Note: the PDK is modified. The flow below ran on IHP SG13G2 with a modified .lib file, in which the cells' delays, pin capacitances and power were randomly rescaled. The results are therefore not those of the original IHP SG13G2. The other PDK files (.lef, .gds, wire RC) are unchanged.

--- src/rtl/imem_loader.sv ---
// imem_loader: write-side companion to the instruction memory.
// Accepts a byte stream over a valid/ready handshake and writes it into
// consecutive instruction memory locations starting at address 0. The CPU
// is held in reset (cpu_hold=1) until a complete image has been loaded.
//
// Optional feature macro: IMEM_LOADER_CHECKSUM_EN
//   When defined, one extra checksum beat follows the data beats. The
//   (8-bit running sum + checksum) must be 0 mod 256, or the load fails.
//
// Ports:
//   clk, rst_n          clock (rising edge), async active-low reset
//   start, len          single-cycle load request, word count sampled on start
//   abort               cancels a load in progress
//   in_valid, in_data   host byte stream
//   in_ready            loader accepts in_data this cycle (decode of state)
//   mem_we/addr/wdata   instruction memory write port (registered)
//   busy, done, err     status; err is sticky until reset or a valid start
//   cpu_hold            holds CPU in reset while high
module imem_loader #(
  parameter int ADDR_W = 8,
  parameter int DATA_W = 8,
  parameter int DEPTH  = 256
) (
  input  logic              clk,
  input  logic              rst_n,
  input  logic              start,
  input  logic [ADDR_W:0]   len,
  input  logic              abort,
  input  logic              in_valid,
  input  logic [DATA_W-1:0] in_data,
  output logic              in_ready,
  output logic              mem_we,
  output logic [ADDR_W-1:0] mem_addr,
  output logic [DATA_W-1:0] mem_wdata,
  output logic              busy,
  output logic              done,
  output logic              err,
  output logic              cpu_hold
);

`ifdef IMEM_LOADER_CHECKSUM_EN
  typedef enum logic [1:0] {IDLE, LOAD, CHECK, DONE} state_e;
`else
  typedef enum logic [1:0] {IDLE, LOAD, DONE} state_e;
`endif

  localparam logic [ADDR_W:0] DEPTH_L = (ADDR_W+1)'(DEPTH);
  localparam logic [ADDR_W:0] ONE_L   = (ADDR_W+1)'(1);

  state_e              state_q, state_d;
  logic [ADDR_W:0]     count_q, count_d;
  logic [ADDR_W:0]     len_q, len_d;
  logic                err_q, err_d;
  logic                mem_we_q, mem_we_d;
  logic [ADDR_W-1:0]   mem_addr_q, mem_addr_d;
  logic [DATA_W-1:0]   mem_wdata_q, mem_wdata_d;
`ifdef IMEM_LOADER_CHECKSUM_EN
  logic [7:0]          sum_q, sum_d;
`endif

  logic len_ok;
  logic beat;

  assign len_ok = (len != '0) && (len <= DEPTH_L);

  always_comb begin
    state_d     = state_q;
    count_d     = count_q;
    len_d       = len_q;
    err_d       = err_q;
    mem_we_d    = 1'b0;
    mem_addr_d  = mem_addr_q;
    mem_wdata_d = mem_wdata_q;
`ifdef IMEM_LOADER_CHECKSUM_EN
    sum_d       = sum_q;
    in_ready    = (state_q == LOAD) || (state_q == CHECK);
`else
    in_ready    = (state_q == LOAD);
`endif
    busy        = in_ready;
    done        = (state_q == DONE);
    cpu_hold    = ~done;
    beat        = in_valid && in_ready;

    case (state_q)
      IDLE, DONE: begin
        if (start) begin
          if (len_ok) begin
            len_d   = len;
            count_d = '0;
            err_d   = 1'b0;
`ifdef IMEM_LOADER_CHECKSUM_EN
            sum_d   = '0;
`endif
            state_d = LOAD;
          end else begin
            err_d = 1'b1;
          end
        end
      end
      LOAD: begin
        // abort takes priority: the beat presented alongside it is dropped
        if (abort) begin
          err_d   = 1'b1;
          state_d = IDLE;
        end else if (beat) begin
          mem_we_d    = 1'b1;
          mem_addr_d  = count_q[ADDR_W-1:0];
          mem_wdata_d = in_data;
          count_d     = count_q + ONE_L;
`ifdef IMEM_LOADER_CHECKSUM_EN
          sum_d       = sum_q + 8'(in_data);
          if (count_d == len_q) state_d = CHECK;
`else
          if (count_d == len_q) state_d = DONE;
`endif
        end
      end
`ifdef IMEM_LOADER_CHECKSUM_EN
      CHECK: begin
        if (abort) begin
          err_d   = 1'b1;
          state_d = IDLE;
        end else if (beat) begin
          // checksum beat is consumed but never written to memory
          if ((sum_q + 8'(in_data)) == 8'd0) begin
            state_d = DONE;
          end else begin
            err_d   = 1'b1;
            state_d = IDLE;
          end
        end
      end
`endif
      default: state_d = IDLE;
    endcase
  end

  always_ff @(posedge clk or negedge rst_n) begin
    if (!rst_n) begin
      state_q     <= IDLE;
      count_q     <= '0;
      len_q       <= '0;
      err_q       <= 1'b0;
      mem_we_q    <= 1'b0;
      mem_addr_q  <= '0;
      mem_wdata_q <= '0;
`ifdef IMEM_LOADER_CHECKSUM_EN
      sum_q       <= '0;
`endif
    end else begin
      state_q     <= state_d;
      count_q     <= count_d;
      len_q       <= len_d;
      err_q       <= err_d;
      mem_we_q    <= mem_we_d;
      mem_addr_q  <= mem_addr_d;
      mem_wdata_q <= mem_wdata_d;
`ifdef IMEM_LOADER_CHECKSUM_EN
      sum_q       <= sum_d;
`endif
    end
  end

  assign mem_we    = mem_we_q;
  assign mem_addr  = mem_addr_q;
  assign mem_wdata = mem_wdata_q;
  assign err       = err_q;

endmodule
--- config.mk ---
export PLATFORM = ihp-sg13g2
export DESIGN_NAME = imem_loader
export DESIGN_NICKNAME = d
export VERILOG_FILES = /design/src/rtl/imem_loader.sv
export SDC_FILE = /design/constraint.sdc
export NUM_CORES = 1
export LEC_CHECK = 0
export ABC_AREA = 0
export BUFFER_PORTS_ARGS = -buffer_cell sg13g2_buf_2
export CAP_MARGIN = 20
export CORE_MARGIN = 22
export CORE_UTILIZATION = 35
export CTS_CLUSTER_DIAMETER = 100
export DETAILED_ROUTE_END_ITERATION = 6
export HOLD_SLACK_MARGIN = 0.15
export LIB_FILES = /design/modified/sg13g2_stdcell_typ_1p20V_25C.lib
export PLACE_DENSITY = 0.63
export REMOVE_ABC_BUFFERS = 1
export SKIP_CTS_REPAIR_TIMING = 1
export SLEW_MARGIN = 0
export SYNTH_ARGS = -nofsm -noshare
export SYNTH_HDL_FRONTEND = slang
export SYNTH_SLANG_ARGS = --single-unit
export TNS_END_PERCENT = 1
--- constraint.sdc ---
create_clock -name clk -period 4.8 [get_ports clk]
set_clock_uncertainty 0.2 [all_clocks]
set_input_delay 0.96 -clock clk [delete_from_list [all_inputs] [get_ports clk]]
set_output_delay 0.96 -clock clk [all_outputs]
set_load 0.01 [all_outputs]
--- ihp-sg13g2_excerpts/config.mk ---
# From ihp-sg13g2/config.mk (excerpt)
# A value set with ?= is a default, which the design's own settings replace.
export DONT_USE_CELLS += \
sg13g2_lgcp_1 \
sg13g2_sighold \
sg13g2_slgcp_1 \
sg13g2_dfrbp_2
export MIN_ROUTING_LAYER    ?= Metal2
export MAX_ROUTING_LAYER    ?= Metal5
--- ihp-sg13g2_excerpts/tech.lef ---
# From ihp-sg13g2/lef/sg13g2_tech.lef (excerpt)
LAYER Metal1
  TYPE ROUTING ;
  DIRECTION HORIZONTAL ;
  PITCH 0.42 ;
  WIDTH 0.16 ;
END Metal1
LAYER Metal2
  TYPE ROUTING ;
  DIRECTION VERTICAL ;
  PITCH 0.48 ;
  WIDTH 0.20 ;
END Metal2
LAYER Metal3
  TYPE ROUTING ;
  DIRECTION HORIZONTAL ;
  PITCH 0.42 ;
  WIDTH 0.20 ;
END Metal3
LAYER Metal4
  TYPE ROUTING ;
  DIRECTION VERTICAL ;
  PITCH 0.48 ;
  WIDTH 0.20 ;
END Metal4
LAYER Metal5
  TYPE ROUTING ;
  DIRECTION HORIZONTAL ;
  PITCH 0.42 ;
  WIDTH 0.20 ;
END Metal5
# From ihp-sg13g2/lef/sg13g2_stdcell.lef (excerpt)
SITE CoreSite
  CLASS CORE ;
  SIZE 0.48 BY 3.78 ;
END CoreSite
--- ihp-sg13g2_excerpts/setRC.tcl ---
# From ihp-sg13g2/setRC.tcl (excerpt)
# kohm/um and pF/um, for estimates until the routed wires are extracted.
set_layer_rc -layer Metal2 -resistance 2.53519E-03 -capacitance 1.69121E-04
set_layer_rc -layer Metal3 -resistance 1.54329E-03 -capacitance 1.82832E-04
set_layer_rc -layer Metal4 -resistance 6.31424E-04 -capacitance 1.66454E-04
set_layer_rc -layer Metal5 -resistance 6.84051E-04 -capacitance 8.57431E-05
set_wire_rc -signal -resistance 2.07259E-03 -capacitance 1.73072E-04
set_wire_rc -clock -resistance 2.48603E-03 -capacitance 1.44812E-04
--- ihp-sg13g2_excerpts/modified/cells.lib ---
/* modified .lib: these are not the original PDK's values */
/* An excerpt, not the whole library; the values are the modified ones that the flow read. It holds,
   for a selection of cell families, the type with the most instances after synthesis of run 1. It
   also covers part of the worst setup path after synthesis of run 1. Some of that path's arcs have
   their delay table, with only the index points near the path's slews and loads. Where several
   tables fit an arc's edges, the slowest sets its delay; tables that set no delay on this path are
   left out. Further tables are examples, with their first few index points only. Everything else is
   left out. */
/* /design/modified/sg13g2_stdcell_typ_1p20V_25C.lib (modified) */
library (sg13g2_stdcell_typ_1p20V_25C) {
  delay_model : table_lookup;
  capacitive_load_unit (1,pf);
  leakage_power_unit : "1pW";
  time_unit : "1ns";
  voltage_unit : "1V";
  nom_voltage : 1.2;
  power_lut_template (POWER_7x7ds1) {
    variable_1 : input_transition_time;
    variable_2 : total_output_net_capacitance;
  }
  lu_table_template (TIMING_DELAY_7x7ds1) {
    variable_1 : input_net_transition;
    variable_2 : total_output_net_capacitance;
  }
  power_lut_template (passive_POWER_7x1ds1) {
    variable_1 : input_transition_time;
  }
  cell (sg13g2_a21oi_1) {
    area : 9.072;
    cell_leakage_power : 81.2787;
    pin (Y) {
      direction : "output";
      function : "!((A1*A2)+B1)";
      timing () {
        related_pin : "A1";
        timing_sense : negative_unate;
        timing_type : combinational;
        cell_rise (TIMING_DELAY_7x7ds1) {
          index_1 ("0.0186, 0.0966");
          index_2 ("0.001, 0.0234, 0.039");
          values ( \
            "0.0544158, 0.207295, 0.311734", \
            "0.0842714, 0.244948, 0.349878" \
          );
        }
      }
    }
    pin (A1) {
      direction : "input";
      capacitance : 0.00325503;
    }
    pin (A2) {
      direction : "input";
      capacitance : 0.00329345;
    }
    pin (B1) {
      direction : "input";
      capacitance : 0.00310855;
    }
  }
  cell (sg13g2_and2_1) {
    area : 9.072;
    cell_leakage_power : 78.4377;
    pin (X) {
      direction : "output";
      function : "(A*B)";
      timing () {
        related_pin : "A";
        timing_sense : positive_unate;
        timing_type : combinational;
        cell_rise (TIMING_DELAY_7x7ds1) {
          index_1 ("0.0186, 0.0966");
          index_2 ("0.001, 0.0234, 0.039");
          values ( \
            "0.100109, 0.203974, 0.269965", \
            "0.148716, 0.25405, 0.319927" \
          );
        }
      }
    }
    pin (A) {
      direction : "input";
      capacitance : 0.0022883;
    }
    pin (B) {
      direction : "input";
      capacitance : 0.00228251;
    }
  }
  cell (sg13g2_buf_2) {
    area : 9.072;
    cell_leakage_power : 147.051;
    pin (X) {
      direction : "output";
      function : "A";
    }
    pin (A) {
      direction : "input";
      capacitance : 0.00264545;
    }
  }
  cell (sg13g2_buf_8) {
    area : 23.5872;
    pin (X) {
      direction : "output";
      function : "A";
      timing () {
        related_pin : "A";
        timing_sense : positive_unate;
        timing_type : combinational;
        cell_fall (TIMING_DELAY_7x7ds1) {
          index_1 ("0.0186, 0.0966");
          index_2 ("0.001, 0.1872");
          values ( \
            "0.0920396, 0.187733", \
            "0.146289, 0.243748" \
          );
        }
      }
    }
    pin (A) {
      direction : "input";
      capacitance : 0.00865144;
    }
  }
  cell (sg13g2_dfrbpq_1) {
    area : 48.9888;
    cell_leakage_power : 224.627;
    pin (Q) {
      direction : "output";
      function : "IQ";
      timing () {
        related_pin : "CLK";
        timing_sense : non_unate;
        timing_type : rising_edge;
        cell_rise (TIMING_DELAY_7x7ds1) {
          index_1 ("0.0186, 0.0966");
          index_2 ("0.001, 0.0234, 0.039");
          values ( \
            "0.278235, 0.39437, 0.471472", \
            "0.345112, 0.46227, 0.539579" \
          );
        }
      }
    }
    pin (CLK) {
      direction : "input";
      capacitance : 0.00282507;
      internal_power () {
        rise_power (passive_POWER_7x1ds1) {
          index_1 ("0.0186, 0.0966");
          values ( \
            "0.00684902, 0.00660951" \
          );
        }
      }
    }
    pin (D) {
      direction : "input";
      capacitance : 0.00144801;
    }
    pin (RESET_B) {
      direction : "input";
      capacitance : 0.00518839;
    }
    ff (IQ,IQN) {
      clear : "RESET_B'";
      clocked_on : "CLK";
      next_state : "D";
    }
  }
  cell (sg13g2_inv_1) {
    area : 5.4432;
    cell_leakage_power : 33.3917;
    pin (Y) {
      direction : "output";
      function : "!(A)";
      timing () {
        related_pin : "A";
        timing_sense : negative_unate;
        timing_type : combinational;
        cell_rise (TIMING_DELAY_7x7ds1) {
          index_1 ("0.0186, 0.0966, 0.174");
          index_2 ("0.001, 0.0234, 0.039");
          values ( \
            "0.0366052, 0.151116, 0.228084", \
            "0.0709035, 0.226735, 0.306769", \
            "0.0880376, 0.286633, 0.376002" \
          );
        }
      }
    }
    pin (A) {
      direction : "input";
      capacitance : 0.00266673;
    }
  }
  cell (sg13g2_mux2_1) {
    area : 18.144;
    cell_leakage_power : 184.754;
    pin (X) {
      direction : "output";
      function : "(!S*A0)+(S*A1)";
      timing () {
        related_pin : "S";
        timing_sense : negative_unate;
        timing_type : combinational;
        when : "(A0 * !A1)";
        cell_rise (TIMING_DELAY_7x7ds1) {
          index_1 ("0.0186, 0.0966, 0.174");
          index_2 ("0.001, 0.0234");
          values ( \
            "0.2057, 0.328951", \
            "0.264976, 0.388412", \
            "0.30184, 0.42523" \
          );
        }
      }
      internal_power () {
        related_pin : "S";
        rise_power (POWER_7x7ds1) {
          index_1 ("0.0186, 0.0966, 0.174");
          index_2 ("0.001, 0.0234, 0.039");
          values ( \
            "0.00599067, 0.00624186, 0.00626001", \
            "0.00593038, 0.00616884, 0.00620739", \
            "0.00590979, 0.00610152, 0.00614218" \
          );
        }
      }
    }
    pin (A0) {
      direction : "input";
      capacitance : 0.0020298;
    }
    pin (A1) {
      direction : "input";
      capacitance : 0.00210577;
    }
    pin (S) {
      direction : "input";
      capacitance : 0.00368673;
    }
  }
  cell (sg13g2_nand2_1) {
    area : 7.2576;
    cell_leakage_power : 57.6844;
    pin (Y) {
      direction : "output";
      function : "!(A*B)";
    }
    pin (A) {
      direction : "input";
      capacitance : 0.0023376;
    }
    pin (B) {
      direction : "input";
      capacitance : 0.00241228;
    }
  }
  cell (sg13g2_nand2_2) {
    area : 10.8864;
    pin (Y) {
      direction : "output";
      function : "!(A*B)";
      timing () {
        related_pin : "B";
        timing_sense : negative_unate;
        timing_type : combinational;
        cell_fall (TIMING_DELAY_7x7ds1) {
          index_1 ("0.174, 0.3294");
          index_2 ("0.001, 0.0468");
          values ( \
            "0.114577, 0.326759", \
            "0.141649, 0.410672" \
          );
        }
      }
    }
    pin (A) {
      direction : "input";
      capacitance : 0.00452921;
    }
    pin (B) {
      direction : "input";
      capacitance : 0.00462764;
    }
  }
  cell (sg13g2_nor2_1) {
    area : 7.2576;
    cell_leakage_power : 52.2418;
    pin (Y) {
      direction : "output";
      function : "!(A+B)";
    }
    pin (A) {
      direction : "input";
      capacitance : 0.00301027;
    }
    pin (B) {
      direction : "input";
      capacitance : 0.00288987;
    }
  }
  cell (sg13g2_nor4_2) {
    area : 21.7728;
    pin (Y) {
      direction : "output";
      function : "!(A+B+C+D)";
      timing () {
        related_pin : "A";
        timing_sense : negative_unate;
        timing_type : combinational;
        cell_rise (TIMING_DELAY_7x7ds1) {
          index_1 ("0.0186, 0.0966");
          index_2 ("0.001, 0.0468");
          values ( \
            "0.207951, 0.722033", \
            "0.255554, 0.770664" \
          );
        }
      }
    }
    pin (A) {
      direction : "input";
      capacitance : 0.00570129;
    }
    pin (B) {
      direction : "input";
      capacitance : 0.00565999;
    }
    pin (C) {
      direction : "input";
      capacitance : 0.00561534;
    }
    pin (D) {
      direction : "input";
      capacitance : 0.00547863;
    }
  }
  cell (sg13g2_o21ai_1) {
    area : 9.072;
    cell_leakage_power : 69.652;
    pin (Y) {
      direction : "output";
      function : "!((A1+A2)*B1)";
      timing () {
        related_pin : "A1";
        timing_sense : negative_unate;
        timing_type : combinational;
        cell_rise (TIMING_DELAY_7x7ds1) {
          index_1 ("0.0186, 0.0966");
          index_2 ("0.001, 0.0234");
          values ( \
            "0.0955833, 0.319787", \
            "0.136348, 0.366126" \
          );
        }
      }
      internal_power () {
        related_pin : "B1";
        rise_power (POWER_7x7ds1) {
          index_1 ("0.0186, 0.0966, 0.174");
          index_2 ("0.001, 0.0234");
          values ( \
            "0.00103568, 0.00134975", \
            "0.000941892, 0.00120541", \
            "0.00103257, 0.00111695" \
          );
        }
      }
    }
    pin (A1) {
      direction : "input";
      capacitance : 0.00364127;
    }
    pin (A2) {
      direction : "input";
      capacitance : 0.00360785;
    }
    pin (B1) {
      direction : "input";
      capacitance : 0.0034664;
    }
  }
  cell (sg13g2_or2_2) {
    area : 10.8864;
    pin (X) {
      direction : "output";
      function : "(A+B)";
      timing () {
        related_pin : "A";
        timing_sense : positive_unate;
        timing_type : combinational;
        cell_fall (TIMING_DELAY_7x7ds1) {
          index_1 ("0.0186, 0.0966");
          index_2 ("0.001, 0.0468");
          values ( \
            "0.151917, 0.250763", \
            "0.190544, 0.290047" \
          );
        }
      }
    }
    pin (A) {
      direction : "input";
      capacitance : 0.00250521;
    }
    pin (B) {
      direction : "input";
      capacitance : 0.0023293;
    }
  }
  cell (sg13g2_or3_1) {
    area : 12.7008;
    cell_leakage_power : 95.0999;
    pin (X) {
      direction : "output";
      function : "(A+B+C)";
    }
    pin (A) {
      direction : "input";
      capacitance : 0.00264611;
    }
    pin (B) {
      direction : "input";
      capacitance : 0.00257818;
    }
    pin (C) {
      direction : "input";
      capacitance : 0.00245114;
    }
  }
  cell (sg13g2_xnor2_1) {
    area : 14.5152;
    cell_leakage_power : 112.965;
    pin (Y) {
      direction : "output";
      function : "!(A^B)";
      timing () {
        related_pin : "B";
        timing_sense : positive_unate;
        timing_type : combinational;
        when : "A";
        cell_fall (TIMING_DELAY_7x7ds1) {
          index_1 ("0.0966, 0.174");
          index_2 ("0.001, 0.0234");
          values ( \
            "0.177768, 0.337932", \
            "0.213319, 0.375461" \
          );
        }
      }
    }
    pin (A) {
      direction : "input";
      capacitance : 0.00449743;
    }
    pin (B) {
      direction : "input";
      capacitance : 0.00407065;
    }
  }
}
# results with the modified .lib
Cells and area after synthesis of run 1, for the excerpt's cell types
{"cell": "dfrbpq_1", "n": 38, "total_area_um2": 1861.6}
{"cell": "mux2_1", "n": 20, "total_area_um2": 362.9}
{"cell": "o21ai_1", "n": 16, "total_area_um2": 145.2}
{"cell": "nand2_1", "n": 14, "total_area_um2": 101.6}
{"cell": "nor2_1", "n": 12, "total_area_um2": 87.1}
{"cell": "inv_1", "n": 12, "total_area_um2": 65.3}
{"cell": "a21oi_1", "n": 11, "total_area_um2": 99.8}
{"cell": "xnor2_1", "n": 8, "total_area_um2": 116.1}
{"cell": "buf_2", "n": 4, "total_area_um2": 36.3}
{"cell": "or3_1", "n": 3, "total_area_um2": 38.1}
{"cell": "and2_1", "n": 3, "total_area_um2": 27.2}
{"cell": "buf_8", "n": 2, "total_area_um2": 47.2}
{"cell": "nor4_2", "n": 2, "total_area_um2": 43.5}
{"cell": "nand2_2", "n": 2, "total_area_um2": 21.8}
{"cell": "or2_2", "n": 1, "total_area_um2": 10.9}
{"cell": "types not in the excerpt (16)", "n": 35, "total_area_um2": 373.6}
{"cell": "total", "n": 183, "total_area_um2": 3438.1}

Worst setup path after synthesis of run 1, arc by arc
OpenSTA, ideal clock, no wires.
{"block": "synth_launch", "path_kind": "input to register", "input_arrival_ns": 0.9600}
{"cell": "nor4_2", "pins": "A to Y", "edges": "fall to rise", "input_slew_ns": 0.0000, "fanout": 1, "load_pF": 0.0048, "arc_delay_ns": 0.2395}
{"cell": "nand2_2", "pins": "B to Y", "edges": "rise to fall", "input_slew_ns": 0.1915, "fanout": 2, "load_pF": 0.0081, "arc_delay_ns": 0.1515}
{"cell": "xnor2_1", "pins": "B to Y", "edges": "fall to fall", "input_slew_ns": 0.1034, "fanout": 2, "load_pF": 0.0058, "arc_delay_ns": 0.2153}
{"cell": "or2_2", "pins": "A to X", "edges": "fall to fall", "input_slew_ns": 0.0956, "fanout": 2, "load_pF": 0.0122, "arc_delay_ns": 0.2143}
{"cell": "buf_8", "pins": "A to X", "edges": "fall to fall", "input_slew_ns": 0.0595, "fanout": 10, "load_pF": 0.0348, "arc_delay_ns": 0.1380}
{"cell": "mux2_1", "pins": "S to X", "edges": "fall to rise", "input_slew_ns": 0.0435, "fanout": 1, "load_pF": 0.0014, "arc_delay_ns": 0.2270}
{"block": "synth_path_end", "arrival_ns": 2.1456, "required_ns": 4.3743, "slack_ns": 2.2287}

# results with the modified .lib
==> flow_metrics.py, run 1 <==
metrics = {
    "status": {
        "status": "finished, final reports clean",
    },
    "setup_path": {
        "reg2reg_slack_ns": 1.92,
        "crit_chain": "nand4_1, nor2_2, mux2_1, a221oi_1, a21o_1",
        "start_kind": "register",
        "cp_max_fo": 8,
        "cp_slowest_cell": "nand4_1",
        "crit_type": "reg2reg",
        "cp.arrival_ns": 2.81,
        "crit_family": "simple AND/OR/NAND/NOR gates",
        "crit_required_ns": 4.73,
        "critical_path_buf_inv_count": 0,
        "crit_path_max_incr_delay_ns": 0.72,
        "end_kind": "register",
    },
    "cells_and_area": {
        "register_area_mm2": 0.00186,
        "fin_cells": 242,
        "fin_util_pct": 40.7,
        "nets": 264,
        "diodes": 0,
        "syn_to_final_growth_pct": 15.1,
        "drive_above_1_share_pct": 24.8,
        "fillers": 627,
        "multi_input_area_mm2": 0.00139,
    },
    "drt": {
        "vias_per_cell": 5.80,
        "drt_iter0_drc": 53,
        "vias": 1404,
        "routedWlPerCell_um": 25.4,
        "ant_nets": 0,
        "drc": 0,
        "finalWirelength_um": 6150,
        "dr.pass1.iters": 4,
    },
    "sta": {
        "finalHoldViolations": 0,
        "slew_headroom_pct": 72.2,
        "period_minus_slack_ns": 2.88,
        "tightest_slew_ns": 0.698,
        "rsz0062_at_grt": "no",
        "fmax_mhz": 348,
        "setup_viol": 0,
        "timing.final.crit_share_pct": 59.9,
        "worst_slack_ns": 1.92,
        "slew_violations": 0,
        "drv_fanout": 0,
        "setup_tns_ns": 0,
    },
    "pwr": {
        "finalPower_mw": 0.583,
        "p_leak_nw": 199,
        "ir_drop_uv": 1550,
        "powerDensity_mw_per_mm2": 147,
    },
    "cts": {
        "root_buffer": "buf_4",
        "clk_latency_ns": 0.35,
        "cts.clk_slew.worst_paths_ns": 0.06,
        "cts_made_buffers": 9,
        "max-clock-path-buffers": 2,
        "htree_levels": 3,
        "cts_sinks": 38,
        "cts_tree": "done",
    },
    "floorplanning": {
        "die_y_um": 143,
        "dieArea_mm2": 0.0205,
        "ios": 44,
        "coreArea_mm2": 0.00972,
        "fp.dieW_um": 143,
        "n_tap_cell": 0,
        "initial_utilization_pct": 35.4,
        "row_count": 26,
    },
    "synth": {
        "synth_warnings": 1,
        "netlist-cell-type-count": 31,
        "synth-seq-cells": 38,
        "synth.avg_cell_area_um2": 18.8,
        "synth_seq_area_share_pct": 54.1,
        "synthCells": 183,
        "synth_area_mm2": 0.00344,
    },
    "global_routing": {
        "grtUsageTotal_pct": 4.36,
        "grt_overflow": 0,
        "grt_pass1_wl_um": 9660,
        "first_global_vias": 1509,
        "grt_antenna_before_repair": 0,
        "grt_max_degree": 9,
    },
    "run": {
        "max-cap-violations": 0,
    },
    "place": {
        "port_buffers": 43,
        "pre_cts_ws_ns": 1.79,
        "dp.final_hpwl_um": 5000,
        "gp_congestion": 0.505,
        "dp_cells": 231,
    },
    "hold_path": {
        "hold_class": "reg2reg",
    },
}
[power breakdown]
| group | internal (mW) | switching (mW) | total (mW) |
|---|---|---|---|
| clock | 0.0436 | 0.0676 | 0.111 |
| combinational | 0.0522 | 0.0683 | 0.121 |
| sequential | 0.321 | 0.0301 | 0.351 |
[through the flow]
| step | hold WS, ns | instance area, µm² |
|---|---|---|
| finish | 0.328 | 3960 |
| global route | 0.378 | 3960 |
| CTS | 0.339 | 3960 |
| detailed placement | 0.306 | 3820 |
| global placement | 0.296 | 3820 |
| floorplan | 0.333 | 3330 |
[worst min-delay path: stages, from the launching register on]
cell	delay (ns)
dfrbpq_1	0.34
nand2_1	0.07
o21ai_1	0.06
[cell families (layout without fill, tap and decap cells)]
logic type	after synthesis	after routing	share of synthesized area, %
DFF	38	38	54.1
xor gates and xnor gates	9	9	3.80
and+or+nand+nor	59	59	16.1
buffers and inverters	22	81	5.49
AOI/OAI and AO/OA	35	35	9.92
muxes	20	20	10.6
[path summary, 6_finish.rpt]
path,start,depth (start not counted),endpoint
worst max-delay path,count_q[0]$_DFFE_PN0P_,5,state_q[1]$_DFFE_PN0P_
worst min-delay path,mem_addr[0]$_DFFE_PN0P_,2,mem_addr[0]$_DFFE_PN0P_
worst max register to register,count_q[0]$_DFFE_PN0P_,5,state_q[1]$_DFFE_PN0P_
worst min register to register,mem_addr[0]$_DFFE_PN0P_,2,mem_addr[0]$_DFFE_PN0P_
max in group asynchronous,rst_n,4,len_q[4]$_DFFE_PN0P_
min in group asynchronous,rst_n,1,mem_wdata[0]$_DFFE_PN0P_
[state kept, by name, indices dropped and copies added, names as in the netlist]
| signal | count |
|---|---|
| mem_we | 1 |
| err | 1 |
| len_q | 9 |
| mem_addr | 8 |
| count_q | 9 |
| state_q | 2 |
| mem_wdata | 8 |
[cells in the final DEF, fill, tap and decap left out, drive strengths merged, types with 5 or more instances in the layout]
master / count
xnor2: 8
mux2: 20
buf: 65
nand2: 16
o21ai: 16
inv: 16
a21oi: 11
nor2: 13
dfrbpq: 38
a22oi: 5
[layer usage]
layer	vias up	global-route usage [%]	wire, µm
Metal4	2	0.0705	83
Metal1	778	-	-
Metal3	10	7.82	3150
Metal2	614	9.78	2900
Metal5	-	0	10
[synthesized netlist by cell type (all sizes together)]
master / instances / share of area, %
dfrbpq: 38 / 54
mux2: 20 / 11
nand2: 16 / 3.6
o21ai: 16 / 4.2
inv: 14 / 2.4
nor2: 13 / 2.8
a21oi: 11 / 2.9
buf: 8 / 3.1
xnor2: 8 / 3.4
a22oi: 5 / 1.6
nand3: 4 / 1.1
nand3b: 4 / 1.5
nand4: 4 / 1.3
nor2b: 4 / 1.1
and2: 3 / 0.79
or3: 3 / 1.1
a221oi: 2 / 0.84
nand2b: 2 / 0.53
nor3: 2 / 0.53
nor4: 2 / 1.3
or2: 2 / 0.58
a21o: 1 / 0.37
xor2: 1 / 0.42
[area by class of cell]
type	count	area share [%]
sequential	38	47.0
clock buffer	9	3.30
timing repair buffer	56	12.2
multi-input combinational	123	35.1
inverter	14	2.11
clock inverter	2	0.275
No activity file was read; power rests on OpenSTA's default activity.
==> run 2, diff against run 1 <==
clock period = 2.9 ns   (was 4.8 ns; I/O delays follow)
# results with the modified .lib
==> run 2 against run 1 <==
  * Die area unchanged
  * Sequential share of layout area down 0.19 points
  * Combinational power up 64%
  * Register-to-register slack worse by 1.5 ns
  * Utilization up 0.17 points
  * Cell count up 0.83%
  * Global-route usage down 0.15 points
  * Count of clock-buffer cells in the layout unchanged
  * Largest cell class unchanged
  * Sequential power up 66%
  * Design area up 0.41%
  * Fmax up 17%
==> flow_metrics.py, run 2 (synthesis results as in run 1) <==
metrics = {
    "status": {
        "status": "finished, final reports clean",
    },
    "cells_and_area": {
        "final_cell_mix": "buf_2, dfrbpq_1, mux2_1, o21ai_1",
        "syn_to_final_growth_pct": 15.6,
        "nets": 266,
        "diodes": 0,
        "fin_cells": 244,
        "mostFrequentLayoutCell": "buf_2",
        "drive_above_1_share_pct": 25.0,
        "fillers": 617,
        "reg.largest.list": "count_q: 9 flops, len_q: 9 flops",
    },
    "cts": {
        "htree_levels": 3,
        "cts_made_buffers": 9,
        "max-clock-path-buffers": 2,
        "cts_tree": "done",
        "cts.clk_slew.worst_paths_ns": 0.06,
        "root_buffer": "buf_4",
        "cts_sinks": 38,
        "clk_latency_ns": 0.35,
    },
    "floorplanning": {
        "row_count": 26,
        "coreArea_mm2": 0.00972,
        "initial_utilization_pct": 35.4,
        "ios": 44,
        "n_tap_cell": 0,
        "die_y_um": 143,
        "fp.dieW_um": 143,
        "dieArea_mm2": 0.0205,
    },
    "run": {
        "max-cap-violations": 0,
    },
    "global_routing": {
        "grt_antenna_before_repair": 0,
        "first_global_vias": 1512,
        "grt_max_degree": 9,
        "grtUsageTotal_pct": 4.22,
        "grt_overflow": 0,
        "grt_pass1_wl_um": 9300,
    },
    "place": {
        "dp.final_hpwl_um": 4810,
        "pre_cts_ws_ns": 0.290,
        "port_buffers": 43,
        "gp_congestion": 0.506,
        "dp_cells": 233,
    },
    "drt": {
        "vias": 1447,
        "drt_iter0_drc": 44,
        "dr.pass1.iters": 4,
        "vias_per_cell": 5.93,
        "drc": 0,
        "finalWirelength_um": 5960,
        "routedWlPerCell_um": 24.4,
        "ant_nets": 0,
    },
    "sta": {
        "tightest_slew_ns": 0.494,
        "worst_slack_ns": 0.434,
        "rsz0062_at_grt": "no",
        "slew_violations": 0,
        "setup_viol": 0,
        "timing.final.crit_share_pct": 85.0,
        "period_minus_slack_ns": 2.47,
        "slew_headroom_pct": 80.3,
        "drv_fanout": 0,
        "finalHoldViolations": 0,
        "setup_tns_ns": 0,
        "fmax_mhz": 406,
        "holdWs_ns": 0.323,
    },
    "pwr": {
        "p_leak_nw": 200,
        "powerDensity_mw_per_mm2": 243,
        "finalPower_mw": 0.966,
        "ir_drop_uv": 1330,
    },
    "setup_path": {
        "end_kind": "register",
        "start_kind": "register",
        "crit_required_ns": 2.85,
        "crit_type": "reg2reg",
        "cp_max_fo": 8,
        "cp.arrival_ns": 2.41,
    },
    "hold_path": {
        "hold_class": "reg2reg",
    },
}
[run 2: changes by cell type in the layout (fill, tap and decap cells not counted), sizes merged]
cell,delta
buf,+2
[run 2: path summary, 6_finish.rpt]
| kind | from | end | slack, ns | depth (start not counted) |
|---|---|---|---|---|
| worst min register to register | mem_addr[2]$_DFFE_PN0P_ | mem_addr[2]$_DFFE_PN0P_ | 0.32 | 2 |
| worst max register to register | count_q[0]$_DFFE_PN0P_ | state_q[1]$_DFFE_PN0P_ | 0.43 | 6 |
| worst min-delay path | mem_addr[2]$_DFFE_PN0P_ | mem_addr[2]$_DFFE_PN0P_ | 0.32 | 2 |
| worst max-delay path | count_q[0]$_DFFE_PN0P_ | state_q[1]$_DFFE_PN0P_ | 0.43 | 6 |
| max in group asynchronous | rst_n | count_q[2]$_DFFE_PN0P_ | 1.33 | 3 |
| min in group asynchronous | rst_n | mem_wdata[0]$_DFFE_PN0P_ | 0.40 | 1 |
[run 2: per-stage QoR]
stage / util [%] / area [µm²]
2_1_floorplan: - / 3330
3_3_place_gp: 39.5 / 3830
3_5_place_dp: 39.5 / 3830
4_1_cts: 40.9 / 3980
5_1_grt: 40.9 / 3980
6_report: 40.9 / 3980
[run 2: report_power, final]
| part | total, mW | internal (mW) | switching, mW |
|---|---|---|---|
| Combinational | 0.198 | 0.0867 | 0.111 |
| Clock | 0.187 | 0.0723 | 0.114 |
| Sequential | 0.581 | 0.531 | 0.0496 |
| Total | 0.966 | 0.690 | 0.275 |
[run 2: critical path, cell delays in order (launching register included)]
cell and delay (ns):
dfrbpq_1 0.47, nand4_1 0.38, buf_1 0.28, o21ai_1 0.17, nand4_1 0.31, a221oi_1 0.26
a21o_1 0.18
[run 2: area by class of cell]
| class | instances | area [µm²] | area share [%] |
|---|---|---|---|
| Multi-Input combinational cell | 123 | 1390 | 34.9 |
| Clock buffer | 9 | 131 | 3.29 |
| Inverter | 14 | 83.5 | 2.10 |
| Sequential cell | 38 | 1860 | 46.8 |
| Timing Repair Buffer | 58 | 501 | 12.6 |
| Clock inverter | 2 | 10.9 | 0.274 |
[run 2: routing by layer]
layer	up-vias	GRT usage, %	routed length (µm)
Metal1	782	-	-
Metal2	643	9.29	2770
Metal3	22	7.73	3090
Metal4	0	0	102
Metal5	-	0	0
==> run 3, diff against run 2 <==
CORE_UTILIZATION = 47   (was 35)
PLACE_DENSITY = 0.78   (was 0.63)
# results with the modified .lib
==> run 3 against run 2 <==
  * Cell count down 0.82%
  * Sequential power about the same
  * Fmax up 1.9%
  * Clock power about the same
  * Utilization up 15 points
  * Count of clock-buffer cells in the layout unchanged
  * Via count down 2.9%
  * Critical path type unchanged
  * Critical endpoint unchanged
  * Largest cell class unchanged
==> flow_metrics.py, run 3 (synthesis results as in run 1) <==
metrics = {
    "status": {
        "status": "finished, final reports clean",
    },
    "global_routing": {
        "grt_overflow": 0,
        "first_global_vias": 1473,
        "grtUsageTotal_pct": 5.22,
        "grt_antenna_before_repair": 0,
        "grt_max_degree": 9,
        "grt_pass1_wl_um": 9430,
    },
    "floorplanning": {
        "fp.dieW_um": 130,
        "ios": 44,
        "coreArea_mm2": 0.00711,
        "row_count": 22,
        "die_y_um": 130,
        "n_tap_cell": 0,
        "initial_utilization_pct": 48.4,
        "dieArea_mm2": 0.0168,
    },
    "drt": {
        "routedWlPerCell_um": 24.4,
        "dr.pass1.iters": 4,
        "drc": 0,
        "vias": 1405,
        "finalWirelength_um": 5900,
        "drt_iter0_drc": 54,
        "ant_nets": 0,
        "vias_per_cell": 5.81,
    },
    "cells_and_area": {
        "fillers": 398,
        "diodes": 0,
        "nets": 264,
        "drive_above_1_share_pct": 26.0,
        "fin_cells": 242,
        "reg.largest.list": "count_q: 9 flops, len_q: 9 flops",
        "syn_to_final_growth_pct": 15.5,
        "final_area_mm2": 0.00397,
        "mostFrequentLayoutCell": "buf_2",
        "final_cell_mix": "buf_2, dfrbpq_1, mux2_1, o21ai_1",
    },
    "sta": {
        "tightest_slew_ns": 0.485,
        "slew_violations": 0,
        "finalHoldViolations": 0,
        "period_minus_slack_ns": 2.42,
        "fmax_mhz": 413,
        "slew_headroom_pct": 80.7,
        "setup_tns_ns": 0,
        "timing.final.crit_share_pct": 83.4,
        "rsz0062_at_grt": "no",
        "drv_fanout": 0,
        "setup_viol": 0,
        "worst_slack_ns": 0.481,
    },
    "pwr": {
        "swShare_pct": 28.5,
        "combPwrFrac_pct": 20.6,
        "pwr-share-clk_pct": 19.3,
        "p_switching_mw": 0.275,
        "cell_internal_pwr_mw": 0.690,
        "power_frac_seq_pct": 60.1,
        "finalPower_mw": 0.966,
        "p_leak_nw": 117,
        "powerDensity_mw_per_mm2": 243,
        "ir_drop_uv": 3870,
    },
    "setup_path": {
        "end_kind": "register",
        "cp.arrival_ns": 2.37,
        "cp_max_fo": 8,
        "start_kind": "register",
        "crit_required_ns": 2.85,
        "crit_type": "reg2reg",
    },
    "cts": {
        "cts_tree": "done",
        "cts_made_buffers": 9,
        "max-clock-path-buffers": 2,
        "cts.clk_slew.worst_paths_ns": 0.06,
        "cts_sinks": 38,
        "htree_levels": 3,
        "clk_latency_ns": 0.35,
        "root_buffer": "buf_4",
    },
    "run": {
        "max-cap-violations": 0,
    },
    "place": {
        "place_area_mm2": 0.00383,
        "gp_congestion": 0.503,
        "pre_cts_ws_ns": 0.275,
        "port_buffers": 43,
        "dp_cells": 231,
        "dp.final_hpwl_um": 4770,
    },
    "hold_path": {
        "hold_class": "reg2reg",
    },
}
run 3: changes by cell type in the layout (fill, tap and decap cells not counted):
cell and change:
buf_2 +1, buf_4 +1, buf_1 -4
run 3: cell type report:
type / instances / area [µm²] / area share, %
inverter: 14 / 83.5 / 2.10
multi-input combinational: 123 / 1390 / 35.0
clock inverter: 2 / 10.9 / 0.274
sequential: 38 / 1860 / 46.9
timing repair buffer: 56 / 495 / 12.5
clock buffer: 9 / 131 / 3.29
run 3: metrics by stage:
step | utilization (%) | hold WS, ns
after global routing | 55.9 | 0.326
after detailed placement | 53.9 | 0.304
after CTS | 55.9 | 0.325
after floorplan | - | 0.333
final | 55.9 | 0.324
after global placement | 53.9 | 0.295
run 3: path summary, 6_finish.rpt:
kind / start / end / slack (ns) / cells after the start
worst min-delay path: mem_addr[4]$_DFFE_PN0P_ / mem_addr[4]$_DFFE_PN0P_ / 0.32 / 2
worst max-delay path: count_q[0]$_DFFE_PN0P_ / state_q[1]$_DFFE_PN0P_ / 0.48 / 6
worst min register to register: mem_addr[4]$_DFFE_PN0P_ / mem_addr[4]$_DFFE_PN0P_ / 0.32 / 2
min in group asynchronous: rst_n / mem_wdata[4]$_DFFE_PN0P_ / 0.40 / 1
max in group asynchronous: rst_n / count_q[6]$_DFFE_PN0P_ / 1.39 / 3
worst max register to register: count_q[0]$_DFFE_PN0P_ / state_q[1]$_DFFE_PN0P_ / 0.48 / 6
run 3: power groups by stage:
| stage | registers [mW] | logic (mW) | clock network [mW] |
|---|---|---|---|
| after detailed placement | 0.589 | 0.204 | 0 |
| after CTS | 0.582 | 0.205 | 0.193 |
| after floorplan | 0.589 | 0.107 | 0 |
| after global placement | 0.588 | 0.197 | 0 |
| final | 0.581 | 0.199 | 0.186 |
| after global routing | 0.592 | 0.230 | 0.211 |
run 3: routing by layer:
layer,global-route usage [%],vias to the layer above,wire [µm]
Metal1,-,779,-
Metal3,8.90,22,2900
Metal5,0,-,0
Metal4,0,0,120
Metal2,12.4,604,2880
run 3: worst max-delay path, stage by stage, from the launching register on:
cell and delay (ns):
dfrbpq_1 0.47, nand4_1 0.36, buf_1 0.27, o21ai_1 0.17
nand4_1 0.30, a221oi_1 0.27, a21o_1 0.17
